`config.mk`:
```
export PLATFORM = ihp-sg13g2
export DESIGN_NAME = tetris_key_cmd
export DESIGN_NICKNAME = d
export VERILOG_FILES = /design/src/rtl/tetris_pkg.sv /design/src/rtl/tetris_cmd_fifo.sv /design/src/rtl/tetris_key_cmd.sv
export SDC_FILE = /design/constraint.sdc
export NUM_CORES = 1
export LEC_CHECK = 0
export BUFFER_PORTS_ARGS = -buffer_cell sg13g2_buf_2
export CELL_PAD_IN_SITES_DETAIL_PLACEMENT = 0
export CELL_PAD_IN_SITES_GLOBAL_PLACEMENT = 2
export CORE_UTILIZATION = 36
export CTS_CLUSTER_SIZE = 5
export DETAILED_ROUTE_END_ITERATION = 8
export HOLD_SLACK_MARGIN = 0.1
export PLACE_DENSITY_LB_ADDON = 0.3
export SYNTH_ARGS = -nofsm -noshare
export SYNTH_HDL_FRONTEND = slang
export SYNTH_SLANG_ARGS = --single-unit
```
`constraint.sdc`:
```
create_clock -name clk -period 1.15 [get_ports clk]
set_input_delay 0.0575 -clock clk [delete_from_list [all_inputs] [get_ports clk]]
set_output_delay 0.0575 -clock clk [all_outputs]
set_load 0.1 [all_outputs]
```
`src/rtl/tetris_pkg.sv`:
```
// Shared command encodings, PS/2 scan codes and key FSM states for the Tetris key front end.
package tetris_pkg;

  typedef enum logic [2:0] {
    CMD_NONE      = 3'd0,
    CMD_LEFT      = 3'd1,
    CMD_RIGHT     = 3'd2,
    CMD_SOFT_DOWN = 3'd3,
    CMD_HARD_DROP = 3'd4,
    CMD_ROT_CW    = 3'd5,
    CMD_ROT_CCW   = 3'd6
  } cmd_e;

  localparam logic [7:0] SC_LEFT      = 8'h6B;
  localparam logic [7:0] SC_RIGHT     = 8'h74;
  localparam logic [7:0] SC_SOFT_DOWN = 8'h72;
  localparam logic [7:0] SC_HARD_DROP = 8'h75;
  localparam logic [7:0] SC_ROT_CW    = 8'h22;
  localparam logic [7:0] SC_ROT_CCW   = 8'h1A;

  typedef enum logic [1:0] {
    KS_IDLE   = 2'd0,
    KS_HELD   = 2'd1,
    KS_REPEAT = 2'd2
  } key_state_e;

  localparam int unsigned CNT_W = 10;

  function automatic cmd_e dec_move(input logic [7:0] code);
    case (code)
      SC_LEFT:      dec_move = CMD_LEFT;
      SC_RIGHT:     dec_move = CMD_RIGHT;
      SC_SOFT_DOWN: dec_move = CMD_SOFT_DOWN;
      SC_HARD_DROP: dec_move = CMD_HARD_DROP;
      default:      dec_move = CMD_NONE;
    endcase
  endfunction

  function automatic cmd_e dec_rot(input logic [7:0] code);
    case (code)
      SC_ROT_CW:  dec_rot = CMD_ROT_CW;
      SC_ROT_CCW: dec_rot = CMD_ROT_CCW;
      default:    dec_rot = CMD_NONE;
    endcase
  endfunction

  // Only lateral moves and soft drop auto-repeat.
  function automatic logic is_repeatable(input cmd_e c);
    is_repeatable = (c == CMD_LEFT) || (c == CMD_RIGHT) || (c == CMD_SOFT_DOWN);
  endfunction

endpackage

```
`src/rtl/tetris_cmd_fifo.sv`:
```
// Command queue: DEPTH entries (power of two) of 3-bit commands, valid/ready read side.
module tetris_cmd_fifo #(
  parameter int unsigned DEPTH = 4
) (
  input  logic       clk,
  input  logic       rst,
  input  logic       wr_en,
  input  logic [2:0] wr_data,
  output logic       full,
  output logic       empty,
  output logic       rd_valid,
  output logic [2:0] rd_data,
  input  logic       rd_ready
);

  localparam int unsigned PTR_W = (DEPTH > 1) ? $clog2(DEPTH) : 1;
  localparam int unsigned CNT_W = $clog2(DEPTH + 1);

  logic [2:0]       mem_q [DEPTH];
  logic [2:0]       mem_d [DEPTH];
  logic [PTR_W-1:0] wr_ptr_q, wr_ptr_d;
  logic [PTR_W-1:0] rd_ptr_q, rd_ptr_d;
  logic [CNT_W-1:0] count_q, count_d;
  logic             do_wr, do_rd;

  assign empty    = (count_q == '0);
  assign full     = (count_q == CNT_W'(DEPTH));
  assign rd_valid = !empty;
  assign rd_data  = mem_q[rd_ptr_q];

  // A write into a full queue is accepted when the head is popped in the same cycle.
  always_comb begin
    mem_d    = mem_q;
    wr_ptr_d = wr_ptr_q;
    rd_ptr_d = rd_ptr_q;
    count_d  = count_q;
    do_rd    = rd_valid && rd_ready;
    do_wr    = wr_en && (!full || do_rd);
    if (do_wr) begin
      mem_d[wr_ptr_q] = wr_data;
      wr_ptr_d        = wr_ptr_q + PTR_W'(1);
    end
    if (do_rd) begin
      rd_ptr_d = rd_ptr_q + PTR_W'(1);
    end
    case ({do_wr, do_rd})
      2'b10:   count_d = count_q + CNT_W'(1);
      2'b01:   count_d = count_q - CNT_W'(1);
      default: count_d = count_q;
    endcase
  end

  always_ff @(posedge clk) begin
    if (rst) begin
      for (int i = 0; i < int'(DEPTH); i++) begin
        mem_q[i] <= '0;
      end
      wr_ptr_q <= '0;
      rd_ptr_q <= '0;
      count_q  <= '0;
    end else begin
      mem_q    <= mem_d;
      wr_ptr_q <= wr_ptr_d;
      rd_ptr_q <= rd_ptr_d;
      count_q  <= count_d;
    end
  end

endmodule

```
`src/rtl/tetris_key_cmd.sv`:
```
// PS/2 key state to game command translator with queued output.
// TETRIS_KEY_AUTOREPEAT_EN compiles in delayed auto-repeat for the movement key.
module tetris_key_cmd
  import tetris_pkg::*;
#(
  parameter int unsigned DAS_MS     = 170,
  parameter int unsigned ARR_MS     = 50,
  parameter int unsigned FIFO_DEPTH = 4
) (
  input  logic       clk,
  input  logic       rst,
  input  logic       tick_ms,
  input  logic       key1_on,
  input  logic [7:0] key1_code,
  input  logic       key2_on,
  input  logic [7:0] key2_code,
  output logic       cmd_valid,
  output logic [2:0] cmd,
  input  logic       cmd_ready,
  output logic       overflow
);

  logic       k1_on_q, k1_on_d;
  logic [7:0] k1_code_q, k1_code_d;
  logic       k2_on_q, k2_on_d;
  logic [7:0] k2_code_q, k2_code_d;
  key_state_e state_q, state_d;
  logic       pend_vld_q, pend_vld_d;
  cmd_e       pend_cmd_q, pend_cmd_d;
  logic       ovf_q, ovf_d;

  cmd_e       dec1, dec2, k1_cmd;
  logic       press1, press2v, k1_emit, drop2;
  logic       wr_en;
  logic [2:0] wr_data;
  logic       fifo_full, unused_fifo_empty;

`ifdef TETRIS_KEY_AUTOREPEAT_EN
  logic [CNT_W-1:0] cnt_q, cnt_d;
  cmd_e             cmd1_q, cmd1_d;
`else
  localparam int unsigned unused_timing = DAS_MS + ARR_MS;
  logic unused_tick;
  assign unused_tick = tick_ms;
`endif

  always_comb begin
    k1_on_d    = key1_on;
    k1_code_d  = key1_code;
    k2_on_d    = key2_on;
    k2_code_d  = key2_code;
    state_d    = state_q;
    pend_vld_d = pend_vld_q;
    pend_cmd_d = pend_cmd_q;
    ovf_d      = ovf_q;
    k1_emit    = 1'b0;
    k1_cmd     = CMD_NONE;
    drop2      = 1'b0;
    wr_en      = 1'b0;
    wr_data    = CMD_NONE;
`ifdef TETRIS_KEY_AUTOREPEAT_EN
    cnt_d      = cnt_q;
    cmd1_d     = cmd1_q;
`endif
    dec1    = dec_move(key1_code);
    dec2    = dec_rot(key2_code);
    press1  = key1_on && (!k1_on_q || (key1_code != k1_code_q));
    press2v = key2_on && (!k2_on_q || (key2_code != k2_code_q)) && (dec2 != CMD_NONE);

    // Movement key FSM: a press (edge or code change) always restarts from the hold phase.
    if (!key1_on) begin
      state_d = KS_IDLE;
    end else if (press1) begin
      if (dec1 != CMD_NONE) begin
        state_d = KS_HELD;
        k1_emit = 1'b1;
        k1_cmd  = dec1;
`ifdef TETRIS_KEY_AUTOREPEAT_EN
        cnt_d   = '0;
        cmd1_d  = dec1;
`endif
      end else begin
        state_d = KS_IDLE;
      end
    end else begin
`ifdef TETRIS_KEY_AUTOREPEAT_EN
      case (state_q)
        KS_HELD: begin
          if (tick_ms) begin
            if ((cnt_q == CNT_W'(DAS_MS - 1)) && is_repeatable(cmd1_q)) begin
              state_d = KS_REPEAT;
              cnt_d   = '0;
              k1_emit = 1'b1;
              k1_cmd  = cmd1_q;
            end else if (cnt_q != '1) begin
              cnt_d = cnt_q + CNT_W'(1);
            end
          end
        end
        KS_REPEAT: begin
          if (tick_ms) begin
            if (cnt_q == CNT_W'(ARR_MS - 1)) begin
              cnt_d   = '0;
              k1_emit = 1'b1;
              k1_cmd  = cmd1_q;
            end else if (cnt_q != '1) begin
              cnt_d = cnt_q + CNT_W'(1);
            end
          end
        end
        default: state_d = state_q;
      endcase
`endif
    end

    // One FIFO write per cycle: key1 first, then the parked key2 command, then a fresh key2.
    if (k1_emit) begin
      wr_en   = 1'b1;
      wr_data = k1_cmd;
      if (press2v) begin
        if (pend_vld_q) begin
          drop2 = 1'b1;
        end else begin
          pend_vld_d = 1'b1;
          pend_cmd_d = dec2;
        end
      end
    end else if (pend_vld_q) begin
      wr_en   = 1'b1;
      wr_data = pend_cmd_q;
      if (press2v) begin
        pend_cmd_d = dec2;
      end else begin
        pend_vld_d = 1'b0;
      end
    end else if (press2v) begin
      wr_en   = 1'b1;
      wr_data = dec2;
    end

    if (drop2 || (wr_en && fifo_full && !(cmd_valid && cmd_ready))) begin
      ovf_d = 1'b1;
    end
  end

  // Reset reloads key history from the live inputs so a held key is not seen as a new press.
  always_ff @(posedge clk) begin
    if (rst) begin
      k1_on_q    <= key1_on;
      k1_code_q  <= key1_code;
      k2_on_q    <= key2_on;
      k2_code_q  <= key2_code;
      state_q    <= KS_IDLE;
      pend_vld_q <= 1'b0;
      pend_cmd_q <= CMD_NONE;
      ovf_q      <= 1'b0;
`ifdef TETRIS_KEY_AUTOREPEAT_EN
      cnt_q      <= '0;
      cmd1_q     <= CMD_NONE;
`endif
    end else begin
      k1_on_q    <= k1_on_d;
      k1_code_q  <= k1_code_d;
      k2_on_q    <= k2_on_d;
      k2_code_q  <= k2_code_d;
      state_q    <= state_d;
      pend_vld_q <= pend_vld_d;
      pend_cmd_q <= pend_cmd_d;
      ovf_q      <= ovf_d;
`ifdef TETRIS_KEY_AUTOREPEAT_EN
      cnt_q      <= cnt_d;
      cmd1_q     <= cmd1_d;
`endif
    end
  end

  assign overflow = ovf_q;

  tetris_cmd_fifo #(
    .DEPTH(FIFO_DEPTH)
  ) u_fifo (
    .clk      (clk),
    .rst      (rst),
    .wr_en    (wr_en),
    .wr_data  (wr_data),
    .full     (fifo_full),
    .empty    (unused_fifo_empty),
    .rd_valid (cmd_valid),
    .rd_data  (cmd),
    .rd_ready (cmd_ready)
  );

endmodule

```
# == After elaboration in Yosys (flattened, before gate mapping) ==
# Cells that the tools add are included.
# op_classes
add_sub_neg,4
n_reduce_logical,23
magnitude_cmp,3
n_mux,32
bitwise_logic,2
eq_ne,13
# ops
operator,count
two-way mux 3 bit,14
"equality test 8 x 7 -> 1 bit, second input constant",4
!= test 8 bit,2
bitwise mux 12 bit,1
two-way mux 1 bit,12
one-hot mux 3 bit (2 select lines),2
one-hot mux 3 bit (4 select lines),1
"equality test 8 x 5 -> 1 bit, second input constant",1
"equality test 8 x 6 -> 1 bit, second input constant",1
logical AND 1 bit,8
binary-select mux 3 bit (select 2 bit),1
demux 3 bit (select 2 bit),1
"greater-or-equal comparator 3 bit, second input constant",2
NOT 2 -> 3 bit,2
nonzero test 3 bit,2
logical NOT 1 bit,5
"adder 2 x 1 -> 2 bit, second input constant",2
logical OR 1 bit,4
"!= test 2 bit, second input constant",2
nonzero test 2 bit,2
"adder 3 x 1 -> 3 bit, second input constant",1
"equality test 3 bit, second input constant",1
logical NOT 3 bit,1
"< comparator 3 x 1 -> 1 bit, second input constant",1
other kinds (4),4
# word_totals
out_inout_bits,5
word_cells,91
input_bits,22
regBits,42

# == Longest topological paths before layout ==
# Gate-level depths: netlist of the first run.
# depth
depth_word,10
mapped_depth,8
ltp_nobuf,7

# == By module ==
# From an unflattened synthesis of the first run, not the netlist that was laid out.
# hier_totals
cells_unflattened,236
hier_area_um2,4127.8
# modules_own_cells
mod,n_inst,area_each_um2,cells_per_inst,seq_area_each_um2
tetris_key_cmd,1,2208.1,125,1126.7
tetris_cmd_fifo,1,1919.6,111,930.8

# == Least setup slack after synthesis of the first run ==
# Ideal clock, no wire load.
# synth_path
path_kind,register to register
from,register u_fifo.count_q[0]
to,register u_fifo.count_q[1]
period_less_slack_ns,1.371
arrival_time_ns,1.245
path_slack_ns,-0.221
required_ns,1.024
path_buffers,0
path_stages_with_launch,7
setup_time_ns,0.126
cell_sequence,dfrbpq_1 -> nor2_1 -> nand2_1 -> nand2_1 -> or4_1 -> and3_1 -> nor3_2
# synth_via
elab_chain_len,7
word_cells_on_any_way,13
classes_between,add/sub: 2; eq/ne: 3; mux: 1; reduce/logical: 7
# synth_lines
element,line_no,text
"start, declared",tetris_cmd_fifo.sv:23,"logic [CNT_W-1:0] count_q, count_d;"
"start signal, assigned",tetris_cmd_fifo.sv:65,count_q <= count_d;
logical NOT 3 bit *,tetris_cmd_fifo.sv:26,assign empty = (count_q == '0);
logical NOT 1 bit *,tetris_cmd_fifo.sv:28,assign rd_valid = !empty;
via cmd_valid,tetris_key_cmd.sv:17,"output logic cmd_valid,"
logical AND 1 bit *,tetris_cmd_fifo.sv:37,do_rd = rd_valid && rd_ready;
logical OR 1 bit,tetris_cmd_fifo.sv:38,do_wr = wr_en && (!full || do_rd);
logical AND 1 bit,tetris_cmd_fifo.sv:38,
equality test 2 x 1 -> 1 bit or equality test 2 bit (tied branches),tetris_cmd_fifo.sv:46,"case ({do_wr, do_rd})"
one-hot mux 3 bit (2 select lines) or nonzero test 2 bit (tied branches),-,
# Mark *: on every way through the listed nets, which the timed path passes. The rest lies on a longest branch.
# A chain may end at the register's enable or synchronous reset.

# == Worst setup path in the final report of the first run ==
# layout_path
from,register k2_code_q[4]
to,register u_fifo.mem_q[10] (netlist name)
# layout_via
elab_chain_len,8
word_cells_on_any_way,12
classes_between,eq/ne: 1; mux: 7; reduce/logical: 4
# layout_lines
element,line_no,text
"start, declared",tetris_key_cmd.sv:26,"logic [7:0] k2_code_q, k2_code_d;"
"start signal, assigned",tetris_key_cmd.sv:152,k2_code_q <= key2_code;
"start signal, assigned",tetris_key_cmd.sv:165,k2_code_q <= k2_code_d;
!= test 8 bit *,tetris_key_cmd.sv:68,press2v = key2_on && (!k2_on_q || (key2_code != k2_code_q)) && (dec2 != CMD_NONE);
logical OR 1 bit *,tetris_key_cmd.sv:68,
logical AND 1 bit * (2 in a row),tetris_key_cmd.sv:68,
two-way mux 3 bit or two-way mux 1 bit (tied branches),tetris_key_cmd.sv:136,end else if (press2v) begin
two-way mux 3 bit or two-way mux 1 bit (tied branches),tetris_key_cmd.sv:128,end else if (pend_vld_q) begin
two-way mux 3 bit or two-way mux 1 bit (tied branches),tetris_key_cmd.sv:117,if (k1_emit) begin
bitwise mux 12 bit or logical AND 1 bit (tied branches),"tetris_cmd_fifo.sv:40, tetris_cmd_fifo.sv:38",
"end signal, assigned",tetris_cmd_fifo.sv:62,mem_q <= mem_d;
"end, declared",tetris_cmd_fifo.sv:19,logic [2:0] mem_q [DEPTH];
# Every way passes the cells marked *; elsewhere a longest branch is shown, timed or not.

==> metrics.txt, run 1 <==
nets=377; clock latency at the later pin of the worst-skew pair=0.23 ns; Crit Path Max Fanout=4; Clock Tree Buf Depth=2; DIE WIDTH=140.5 um; reg2reg path depth=7; Final Power=2.956 mW; Initial Util=37.36%; DRT Pass-1 Iters=5; gpl congestion=0.4627; violated checks=negative setup slack; Crit path arrival time=1.47 ns; total grt overflow=0; WL final=7216 um; main combinational cell family by area after synthesis=simple AND/OR/NAND/NOR gates; post-route setup slack=-0.2024 ns; Hold Crit Class=in2reg; compound-gate portion of the synthesized area=9.777%; # clock sinks=42; Simple-Gate Fraction of Synth Area=20.78%; Cell Count Post-Placement=324; PortBufs=25; vias in the first global route=1985; clk slew on worst S/H paths=0.05 ns; largest net degree at the start of global routing=9; library cells used by synthesis=33; average wire per standard cell=20.10 um; result of the run=complete, but fails checks; synthesized area=4008 um^2; leakage=351.8 nW; worst r2r src=k2_code_q[4]; crit-path max cell delay=0.23 ns; critical path class=reg2reg; post-synthesis register bit count=42; Worst Max-Slew Pin Slew=0.2155 ns; Ant. Diodes=0; Power Density=543.7 nW/um^2; max frequency=739.4 MHz; post-layout util=50.67%; Pins Over Slew Limit=0; endpoints failing setup=22; Worst Hold Depth=3; via count=1834; critical path capture point type=flip-flop; Placement Setup Slack=-0.1936 ns; tap cells=0; mux cell area share after synthesis=7.470%; fillers=653; slowest CP cell=and4_2; drt initial violations=65; share of cells above drive strength 1=20.33%; Critical Path Sink=u_fifo.mem_q[10]; post-synth top area share=51.34%; crit path launch=k2_code_q[4]; CP most frequent cell=o21ai_1; Syn Area/Cell=18.73 um^2; global-route wire length before repair=11980 um; Synth area leaders=dfrbpq_1 (51%), xor2_1 (5.1%), a21oi_1 (4.1%); antenna violations before repair=0; R2R Setup Slk=-0.20 ns; TritonCTS clock tree=done; r2r endpoint=u_fifo.mem_q[10]; DPL Wire Length=5481 um; Residual DRC=0; leading area contributor after synthesis=dfrbpq_1; min Tclk post-route=1.352 ns; worst hold slack=0.1212 ns; Fin Clk Skew=0.006244 ns; Synth Instances=214; # rows=27; Crit path required time=1.26 ns; Final Non-Filler Cells=359; critical path cell sequence=xor2_1 > nor4_2 > and4_2 > o21ai_1 > o21ai_1 > buf_2 > mux2_2; Startpoint Class=flip-flop; GRT Overall Usage=5.480%; sequential element share of the synthesized area=51.34%; Max Cap Violations=0; H-tree depth=3; RSZ-0062 raised after global routing=yes; Seq. cell area=2058 um^2; synth warn=1; Tcrit/Tclk final=117.6%; post-route ant nets=0; Vias/cell=5.109; Die ar.=19740 um^2; I/O pin count=27; Core ar.=10730 um^2; clock root buffer=buf_4; Max VDD drop=7.020 mV; Multi-input gate area=1896 um^2; Final Hold Viols=0; height of the die=140.5 um; area delta synth->final=35.63%; post-synthesis xor/xnor area fraction=7.243%; max-fanout violation count=0; Slew HR=91.41%; CTS buffer count=9
## cell usage after synthesis
library cell	instances
nand3b_1	5
tiehi	1
xnor2_1	6
a21oi_1	18
nor2b_1	14
and2_1	3
mux2_2	2
or4_1	1
mux4_1	3
and4_2	1
nand3_1	4
a22oi_1	1
nand4_1	4
buf_4	4
nand2_1	11
or2_1	2
dfrbpq_1	42
and4_1	3
nor3_1	6
o21ai_1	15
a21oi_2	3
buf_1	1
a21o_1	3
nor2_1	10
nor4_2	3
inv_1	9
nor4_1	4
nand2b_1	8
nor3_2	1
dlygate4sd1_1	1
xor2_1	14
and3_1	3
mux2_1	8
## sequential cells by signal, indices dropped and copies added, names as in the netlist
name,flops
k1_code_q,8
u_fifo.rd_ptr_q,2
overflow,1
pend_cmd_q,3
u_fifo.wr_ptr_q,2
k1_on_q,1
k2_code_q,8
pend_vld_q,1
u_fifo.count_q,3
k2_on_q,1
u_fifo.mem_q,12
## layout by cell type, fill, tap and decap left out, types with 4 or more instances in the layout
| cell type | instances |
|---|---|
| tiehi | 42 |
| a21oi_2 | 8 |
| xnor2_1 | 6 |
| nor2_1 | 9 |
| a21oi_1 | 13 |
| nand2b_1 | 6 |
| xor2_1 | 14 |
| nor4_2 | 5 |
| nor3_1 | 6 |
| buf_1 | 39 |
| nand4_1 | 4 |
| nand3b_1 | 5 |
| mux2_1 | 8 |
| inv_1 | 15 |
| nand2_2 | 4 |
| dlygate4sd3_1 | 18 |
| buf_4 | 9 |
| o21ai_1 | 15 |
| nand3_1 | 4 |
| buf_2 | 35 |
| dfrbpq_1 | 42 |
| nand2_1 | 7 |
| nor2b_1 | 13 |
## cell families after synthesis
family                 after synthesis
buffers and inverters               15
other                                1
multiplexers                        13
flip-flops                          42
XOR/XNOR                            20
AO/OA/AOI/OAI                       40
AND/OR/NAND/NOR                     83
## layer usage
| metal | wire length (um) | track usage, % |
|---|---|---|
| Metal2 | 4154 | 14.72 |
| Metal3 | 2983 | 8.010 |
| Metal4 | 78 | 0 |
| Metal5 | 0 | 0 |
## cell type report
| type | instances | area share (%) |
|---|---|---|
| Inverter | 9 | 0.9012 |
| Tie cell | 42 | 5.607 |
| Clock inverter | 6 | 0.6008 |
| Multi-Input combinational cell | 156 | 34.88 |
| Sequential cell | 42 | 37.85 |
| Timing Repair Buffer | 95 | 17.76 |
| Clock buffer | 9 | 2.403 |
## report_power, final
group          switching (mW)  total, mW  internal, mW
Clock                   0.356      0.659         0.303
Sequential             0.0174       2.01          2.00
Combinational           0.138      0.283         0.144
## metrics by stage
stage               instance area [um^2]  setup TNS (ns)
floorplan                           4327         -0.5604
global route                        5436          -5.969
CTS                                 5380          -3.292
finish                              5436          -3.226
global placement                    4861          -3.185
detailed placement                  4861          -3.339
## worst max-delay path: cells and delay by family (launching register included)
kind | cells | cell delay [ns]
mux | 1 | 0.18
simple gates | 2 | 0.40
xor+xnor | 1 | 0.10
compound gates | 2 | 0.24
buf+inv | 1 | 0.12
flops | 1 | 0.18
## what timing repair did
item	in CTS	in global routing
hold buffers	18	0
endpoints found under the hold margin	18	0
setup buffers	1	1
cloned	0	0
resized for setup	11	10
pin swaps	18	7
setup endpoints to repair	22	22
## how the worst min path moves through the flow
stage,from,endpoint,slack [ns]
3_5_place_dp,key1_on,k1_on_q,0.16
3_3_place_gp,key1_on,k1_on_q,0.16
4_1_cts,rst,u_fifo.mem_q[4],0.10
2_1_floorplan,key1_code[0],k1_code_q[0],0.09
6_report,rst,u_fifo.mem_q[4],0.12
5_1_grt,rst,u_fifo.mem_q[1],0.10
No activity file was read; power rests on OpenSTA's default activity.
==> run 2: changes to the inputs <==
--- a/config.mk
+++ b/config.mk
@@ -11,8 +11,10 @@
 export CORE_UTILIZATION = 36
 export CTS_CLUSTER_SIZE = 5
 export DETAILED_ROUTE_END_ITERATION = 8
+export GPL_TIMING_DRIVEN = 0
 export HOLD_SLACK_MARGIN = 0.1
 export PLACE_DENSITY_LB_ADDON = 0.3
+export RECOVER_POWER = 100
 export SYNTH_ARGS = -nofsm -noshare
 export SYNTH_HDL_FRONTEND = slang
 export SYNTH_SLANG_ARGS = --single-unit
==> run 2 against run 1 <==
  * The flow still finishes with violations (negative setup slack)
  * Sequential share of layout area is 0.42 points higher
  * Core utilization fell by 0.56 points
  * Clock power is 0.6% higher
  * Final cell count decreased by 6.4%
  * Non-clock buffer count decreased by 23
  * Maximum frequency fell by 2.7%
  * Combinational power is 7.1% lower
  * Worst hold slack gained 0.020 ns
  * Wire length is 0.32% lower
  * Worst setup slack got worse by 0.038 ns
==> metrics.txt, run 2 (same netlist as run 1, synthesis figures left out) <==
result of the run=complete, but fails checks; violated checks=negative setup slack; Final Hold Viols=0 (unchanged); # rows=27 (unchanged); Startpoint Class=flip-flop; largest net degree at the start of global routing=9 (unchanged); Slew HR=81.78% (-9.6 points); r2r endpoint=u_fifo.count_q[1]; gpl congestion=0.4692 (+1.4%); Setup TNS=-3.800 ns (-0.5736 ns); share of cells above drive strength 1=17.26% (-3.1 points); nets=354 (-6.1%); Worst Hold Depth=4 (+1); max frequency=719.3 MHz (-2.7%); via count=1770 (-3.5%); Placement Setup Slack=-0.4009 ns (-0.2073 ns); Sw Ratio=17.37% (+0.074 points); I/O pin count=27 (unchanged); reg2reg path depth=8 (+1); Die ar.=19740 um^2 (unchanged); clk slew on worst S/H paths=0.05 ns (about the same); post-route setup slack=-0.2402 ns (-0.03779 ns); average wire per standard cell=21.41 um (+6.5%); sequential share of power=68.5% (+0.4 points); most frequent cells in the layout=dfrbpq_1 (42), tiehi (42), buf_1 (27); area delta synth->final=34.13%; post-route ant nets=0 (unchanged); Residual DRC=0 (unchanged); worst hold slack=0.1414 ns (+0.02021 ns); combinational share of power=8.9% (-0.7 points); global-route wire length before repair=11620 um (-3.0%); Ant. Diodes=0 (unchanged); Final Power=2.942 mW (-0.47%); drt initial violations=80 (+23%); Biggest register=u_fifo.mem_q; Core ar.=10730 um^2 (unchanged); critical path class=reg2reg; Power Density=547.2 nW/um^2 (+0.63%); Max VDD drop=4.802 mV (-32%); WL final=7193 um (-0.32%); tap cells=0 (unchanged); CTS buffer count=9 (unchanged); vias in the first global route=1895 (-4.5%); clock power share=22.5% (+0.2 points); Max Cap Violations=0 (unchanged); Clock Tree Buf Depth=2 (unchanged); Tcrit/Tclk final=120.9% (+3.3 points); max-fanout violation count=0 (unchanged); Switching Power=0.5111 mW (about the same); R2R Setup Slk=-0.24 ns (-0.04 ns); antenna violations before repair=0 (unchanged); leakage=358.3 nW (+1.9%); DPL Wire Length=5120 um (-6.6%); H-tree depth=3 (unchanged); total grt overflow=0 (unchanged); height of the die=140.5 um (unchanged); clock latency at the later pin of the worst-skew pair=0.23 ns (about the same); Vias/cell=5.268 (+3.1%); Initial Util=37.36% (unchanged); clock root buffer=buf_4; post-layout util=50.11% (-0.56 points); Largest regs=u_fifo.mem_q (12), k1_code_q (8), k2_code_q (8); RSZ-0062 raised after global routing=yes; DIE WIDTH=140.5 um (unchanged); GRT Overall Usage=5.377% (-0.10 points); Hold Crit Class=in2reg; DRT Pass-1 Iters=4 (-1); endpoints failing setup=22 (unchanged); Crit path arrival time=1.50 ns (+0.03 ns); max FFs per register=12 (unchanged); Crit Path Max Fanout=5 (+1); P_int=2.430 mW (-0.56%); # clock sinks=42 (unchanged); TritonCTS clock tree=done; min Tclk post-route=1.390 ns (+0.03779 ns); Fin Clk Skew=0.007350 ns (+0.001106 ns); Worst Hold End=u_fifo.count_q[2]; Worst Max-Slew Pin Slew=0.4569 ns (+0.2414 ns); critical path capture point type=flip-flop; Pins Over Slew Limit=0 (unchanged); Worst Hold Launch=cmd_ready; Crit path required time=1.26 ns (about the same); PortBufs=24 (-4.0%); worst r2r src=k2_code_q[7]
run 2: worst max-delay path by stage:
stage                             end  cells past startpoint         start  slack, ns
floorplan            u_fifo.mem_q[10]                      6  k2_code_q[7]      -0.11
finish              u_fifo.count_q[1]                      8  k2_code_q[7]      -0.24
global placement     u_fifo.mem_q[11]                      8  key2_code[6]      -0.36
detailed placement   u_fifo.mem_q[11]                      9  k1_code_q[1]      -0.40
CTS                   u_fifo.mem_q[9]                      9  k1_code_q[3]      -0.26
global route         u_fifo.mem_q[10]                      7  k2_code_q[7]      -0.36
run 2: what timing repair did:
item,4_1_cts,5_1_grt
setup endpoints to repair,21,22
gates resized for setup,13,14
endpoints found under the hold margin,18,2
hold buffers,18,1
setup buffers,14,7
cloned,0,0
pin swaps,18,22
run 2: power by group through the flow:
stage	registers (mW)	clock network, mW	logic, mW
final	2.02	0.663	0.263
after global routing	2.02	0.751	0.289
after CTS	2.01	0.688	0.264
after detailed placement	2.04	0	0.223
after global placement	2.04	0	0.221
after floorplan	2.04	0	0.159
run 2: metal layers:
metal   wire length [um]  global-route usage, %
Metal4                71                      0
Metal3              3076                  8.118
Metal2              4044                  14.11
Metal5                 0                      0
run 2: per-stage QoR:
stage | area (um^2) | cells
2_1_floorplan | 4327 | 255
6_report | 5376 | 336
3_3_place_gp | 4545 | 279
5_1_grt | 5376 | 336
3_5_place_dp | 4574 | 283
4_1_cts | 5209 | 329
run 2: worst max-delay path, cell delays in order, from the launching register on:
cell and delay, ns:
dfrbpq_1 0.18, xor2_1 0.10, nor4_2 0.17, and4_2 0.25
o21ai_1 0.14, buf_2 0.12, o21ai_1 0.12, a21oi_1 0.10
nor3_2 0.09
run 2: layout make-up:
class / count / area, um^2
fillers: 645 / 5352
clock inverters: 6 / 32.66
multi-input cells: 156 / 1892
inverters: 9 / 48.99
plain buffers: 6 / 88.91
flip-flops and latches: 42 / 2058
repair buffers: 66 / 820.1
tie cells: 42 / 304.8
clock buffers: 9 / 130.6
==> run 3: changes to the inputs <==
--- a/config.mk
+++ b/config.mk
@@ -14,7 +14,7 @@
 export GPL_TIMING_DRIVEN = 0
 export HOLD_SLACK_MARGIN = 0.1
 export PLACE_DENSITY_LB_ADDON = 0.3
-export RECOVER_POWER = 100
+export RECOVER_POWER = 50
 export SYNTH_ARGS = -nofsm -noshare
 export SYNTH_HDL_FRONTEND = slang
 export SYNTH_SLANG_ARGS = --single-unit
==> run 3 against run 2 <==
  * The flow still finishes with violations (negative setup slack)
  * Clock skew hardly changed
  * Maximum frequency about the same
  * Combinational power is 2% higher
  * Clock power is essentially flat
  * Core utilization increased by 0.14 points
  * Worst hold slack is essentially flat
==> metrics.txt, run 3 (same netlist as run 1, synthesis figures left out) <==
antenna violations before repair=0 (unchanged); CP most frequent cell=o21ai_1; result of the run=complete, but fails checks; height of the die=140.5 um (unchanged); fillers=642 (-0.47%); Sw Ratio=17.32% (-0.051 points); placed cell areas=4574 um^2 (unchanged); P_int=2.433 mW (+0.11%); area delta synth->final=34.50%; Placement Setup Slack=-0.4009 ns (unchanged); clk slew on worst S/H paths=0.05 ns (about the same); worst r2r src=k2_code_q[7]; Initial Util=37.36% (unchanged); Worst Hold End=pend_cmd_q[1]; via count=1771 (+0.056%); Biggest register=u_fifo.mem_q; r2r endpoint=u_fifo.count_q[1]; drt initial violations=81 (+1.3%); critical path cell sequence=xor2_1 > nor4_2 > and4_2 > o21ai_1 > buf_2 > o21ai_1 > a21oi_1 > nor3_2; critical path class=reg2reg; Max Cap Violations=0 (unchanged); vias in the first global route=1895 (unchanged); CTS buffer count=9 (unchanged); PortBufs=24 (unchanged); DPL Wire Length=5120 um (unchanged); nets=354 (unchanged); largest net degree at the start of global routing=9 (unchanged); most frequent cells in the layout=dfrbpq_1 (42), tiehi (42), buf_1 (21), buf_2 (21), dlygate4sd3_1 (19); Die ar.=19740 um^2 (unchanged); share of cells above drive strength 1=19.35% (+2.1 points); DIE WIDTH=140.5 um (unchanged); post-route setup slack=-0.2404 ns (-0.0002370 ns); max frequency=719.2 MHz (about the same); Crit Path Max Fanout=5 (unchanged); clock power share=22.5% (about the same); Clock Tree Buf Depth=2 (unchanged); Ant. Diodes=0 (unchanged); Core ar.=10730 um^2 (unchanged); max FFs per register=12 (unchanged); final instance area=5391 um^2 (+0.27%); post-route ant nets=0 (unchanged); R2R Setup Slk=-0.24 ns (about the same); Slew HR=81.72% (about the same); Worst Hold Depth=4 (unchanged); total grt overflow=0 (unchanged); average wire per standard cell=21.41 um (unchanged); tap cells=0 (unchanged); global-route wire length before repair=11620 um (unchanged); Tcrit/Tclk final=120.9% (about the same); RSZ-0062 raised after global routing=yes; combinational share of power=9.1% (+0.2 points); Switching Power=0.5099 mW (-0.24%); clock latency at the later pin of the worst-skew pair=0.23 ns (about the same); max-fanout violation count=0 (unchanged); Crit path required time=1.26 ns (about the same); critical path capture point type=flip-flop; H-tree depth=3 (unchanged); WL final=7193 um (unchanged); DRT Pass-1 Iters=4 (unchanged); Max VDD drop=4.741 mV (-1.3%); Crit path arrival time=1.50 ns (about the same); Pins Over Slew Limit=0 (unchanged); I/O pin count=27 (unchanged); # clock sinks=42 (unchanged); Startpoint Class=flip-flop; Power Density=546.0 nW/um^2 (-0.22%); Final Hold Viols=0 (unchanged); Largest regs=u_fifo.mem_q (12), k1_code_q (8), k2_code_q (8); gpl congestion=0.4692 (unchanged); Vias/cell=5.271 (about the same); sequential share of power=68.5% (about the same); Worst Hold Launch=key2_code[1]; TritonCTS clock tree=done; slowest CP cell=and4_2; # rows=27 (unchanged); leakage=358.1 nW (about the same); endpoints failing setup=22 (unchanged); Hold Crit Class=in2reg; clock root buffer=buf_4; Worst Max-Slew Pin Slew=0.4584 ns (+0.001434 ns); Fin Clk Skew=0.006893 ns (-0.0004565 ns); crit-path max cell delay=0.25 ns (about the same); reg2reg path depth=8 (unchanged); min Tclk post-route=1.390 ns (+0.0002370 ns); violated checks=negative setup slack; Residual DRC=0 (unchanged); GRT Overall Usage=5.377% (unchanged)
## run 3: how the worst max path moves through the flow
stage / startpoint / to / slack [ns] / depth (start not counted)
after global routing: k2_code_q[7] / u_fifo.mem_q[10] / -0.36 / 7
after floorplan: k2_code_q[7] / u_fifo.mem_q[10] / -0.11 / 6
after global placement: key2_code[6] / u_fifo.mem_q[11] / -0.36 / 8
final: k2_code_q[7] / u_fifo.count_q[1] / -0.24 / 8
after CTS: k1_code_q[3] / u_fifo.mem_q[9] / -0.26 / 9
after detailed placement: k1_code_q[1] / u_fifo.mem_q[11] / -0.40 / 9
## run 3: worst max-delay path: cells and delay by family (launching register included)
family                 cells  cell delay, ns
AND/OR/NAND/NOR            3            0.51
AO/OA/AOI/OAI              3            0.36
flip-flops                 1            0.18
buffers and inverters      1            0.12
XOR/XNOR                   1            0.10
## run 3: layout make-up
class / instances / area (um^2) / share of cell area [%]
buffer: 6 / 88.91 / 1.649
clock buffer: 9 / 130.6 / 2.423
clock inverter: 6 / 32.66 / 0.6059
inverter: 9 / 48.99 / 0.9088
multi-input combinational: 156 / 1896 / 35.17
sequential: 42 / 2058 / 38.17
tie: 42 / 304.8 / 5.655
timing repair buffer: 66 / 831.0 / 15.42
## run 3: what timing repair did
action	4_1_cts	5_1_grt
endpoints found under the hold margin	18	2
resized for setup	13	14
setup buffers	14	7
hold buffers	18	1
setup endpoints to repair	21	22
pin swaps	18	22
## run 3: through the flow
step / instances / utilization [%] / TNS [ns] / power [mW] / hold WS, ns
after floorplan: 255 / - / -0.5604 / 2.194 / 0.08973
after global placement: 279 / 42.36 / -4.573 / 2.261 / 0.1566
after detailed placement: 283 / 42.63 / -6.366 / 2.264 / 0.1561
after CTS: 329 / 48.55 / -4.762 / 2.967 / 0.1022
after global routing: 336 / 50.25 / -6.387 / 3.058 / 0.1329
final: 336 / 50.25 / -3.761 / 2.943 / 0.1410
## run 3: power groups by stage
stage / logic [mW] / clock network, mW / registers [mW]
2_1_floorplan: 0.159 / 0 / 2.04
3_3_place_gp: 0.221 / 0 / 2.04
3_5_place_dp: 0.223 / 0 / 2.04
4_1_cts: 0.264 / 0.688 / 2.01
5_1_grt: 0.292 / 0.751 / 2.02
6_report: 0.267 / 0.661 / 2.02
## run 3: routing by layer
layer | GRT usage, % | routed length [um]
Metal2 | 14.11 | 4036
Metal3 | 8.118 | 3079
Metal4 | 0 | 77
Metal5 | 0 | 0
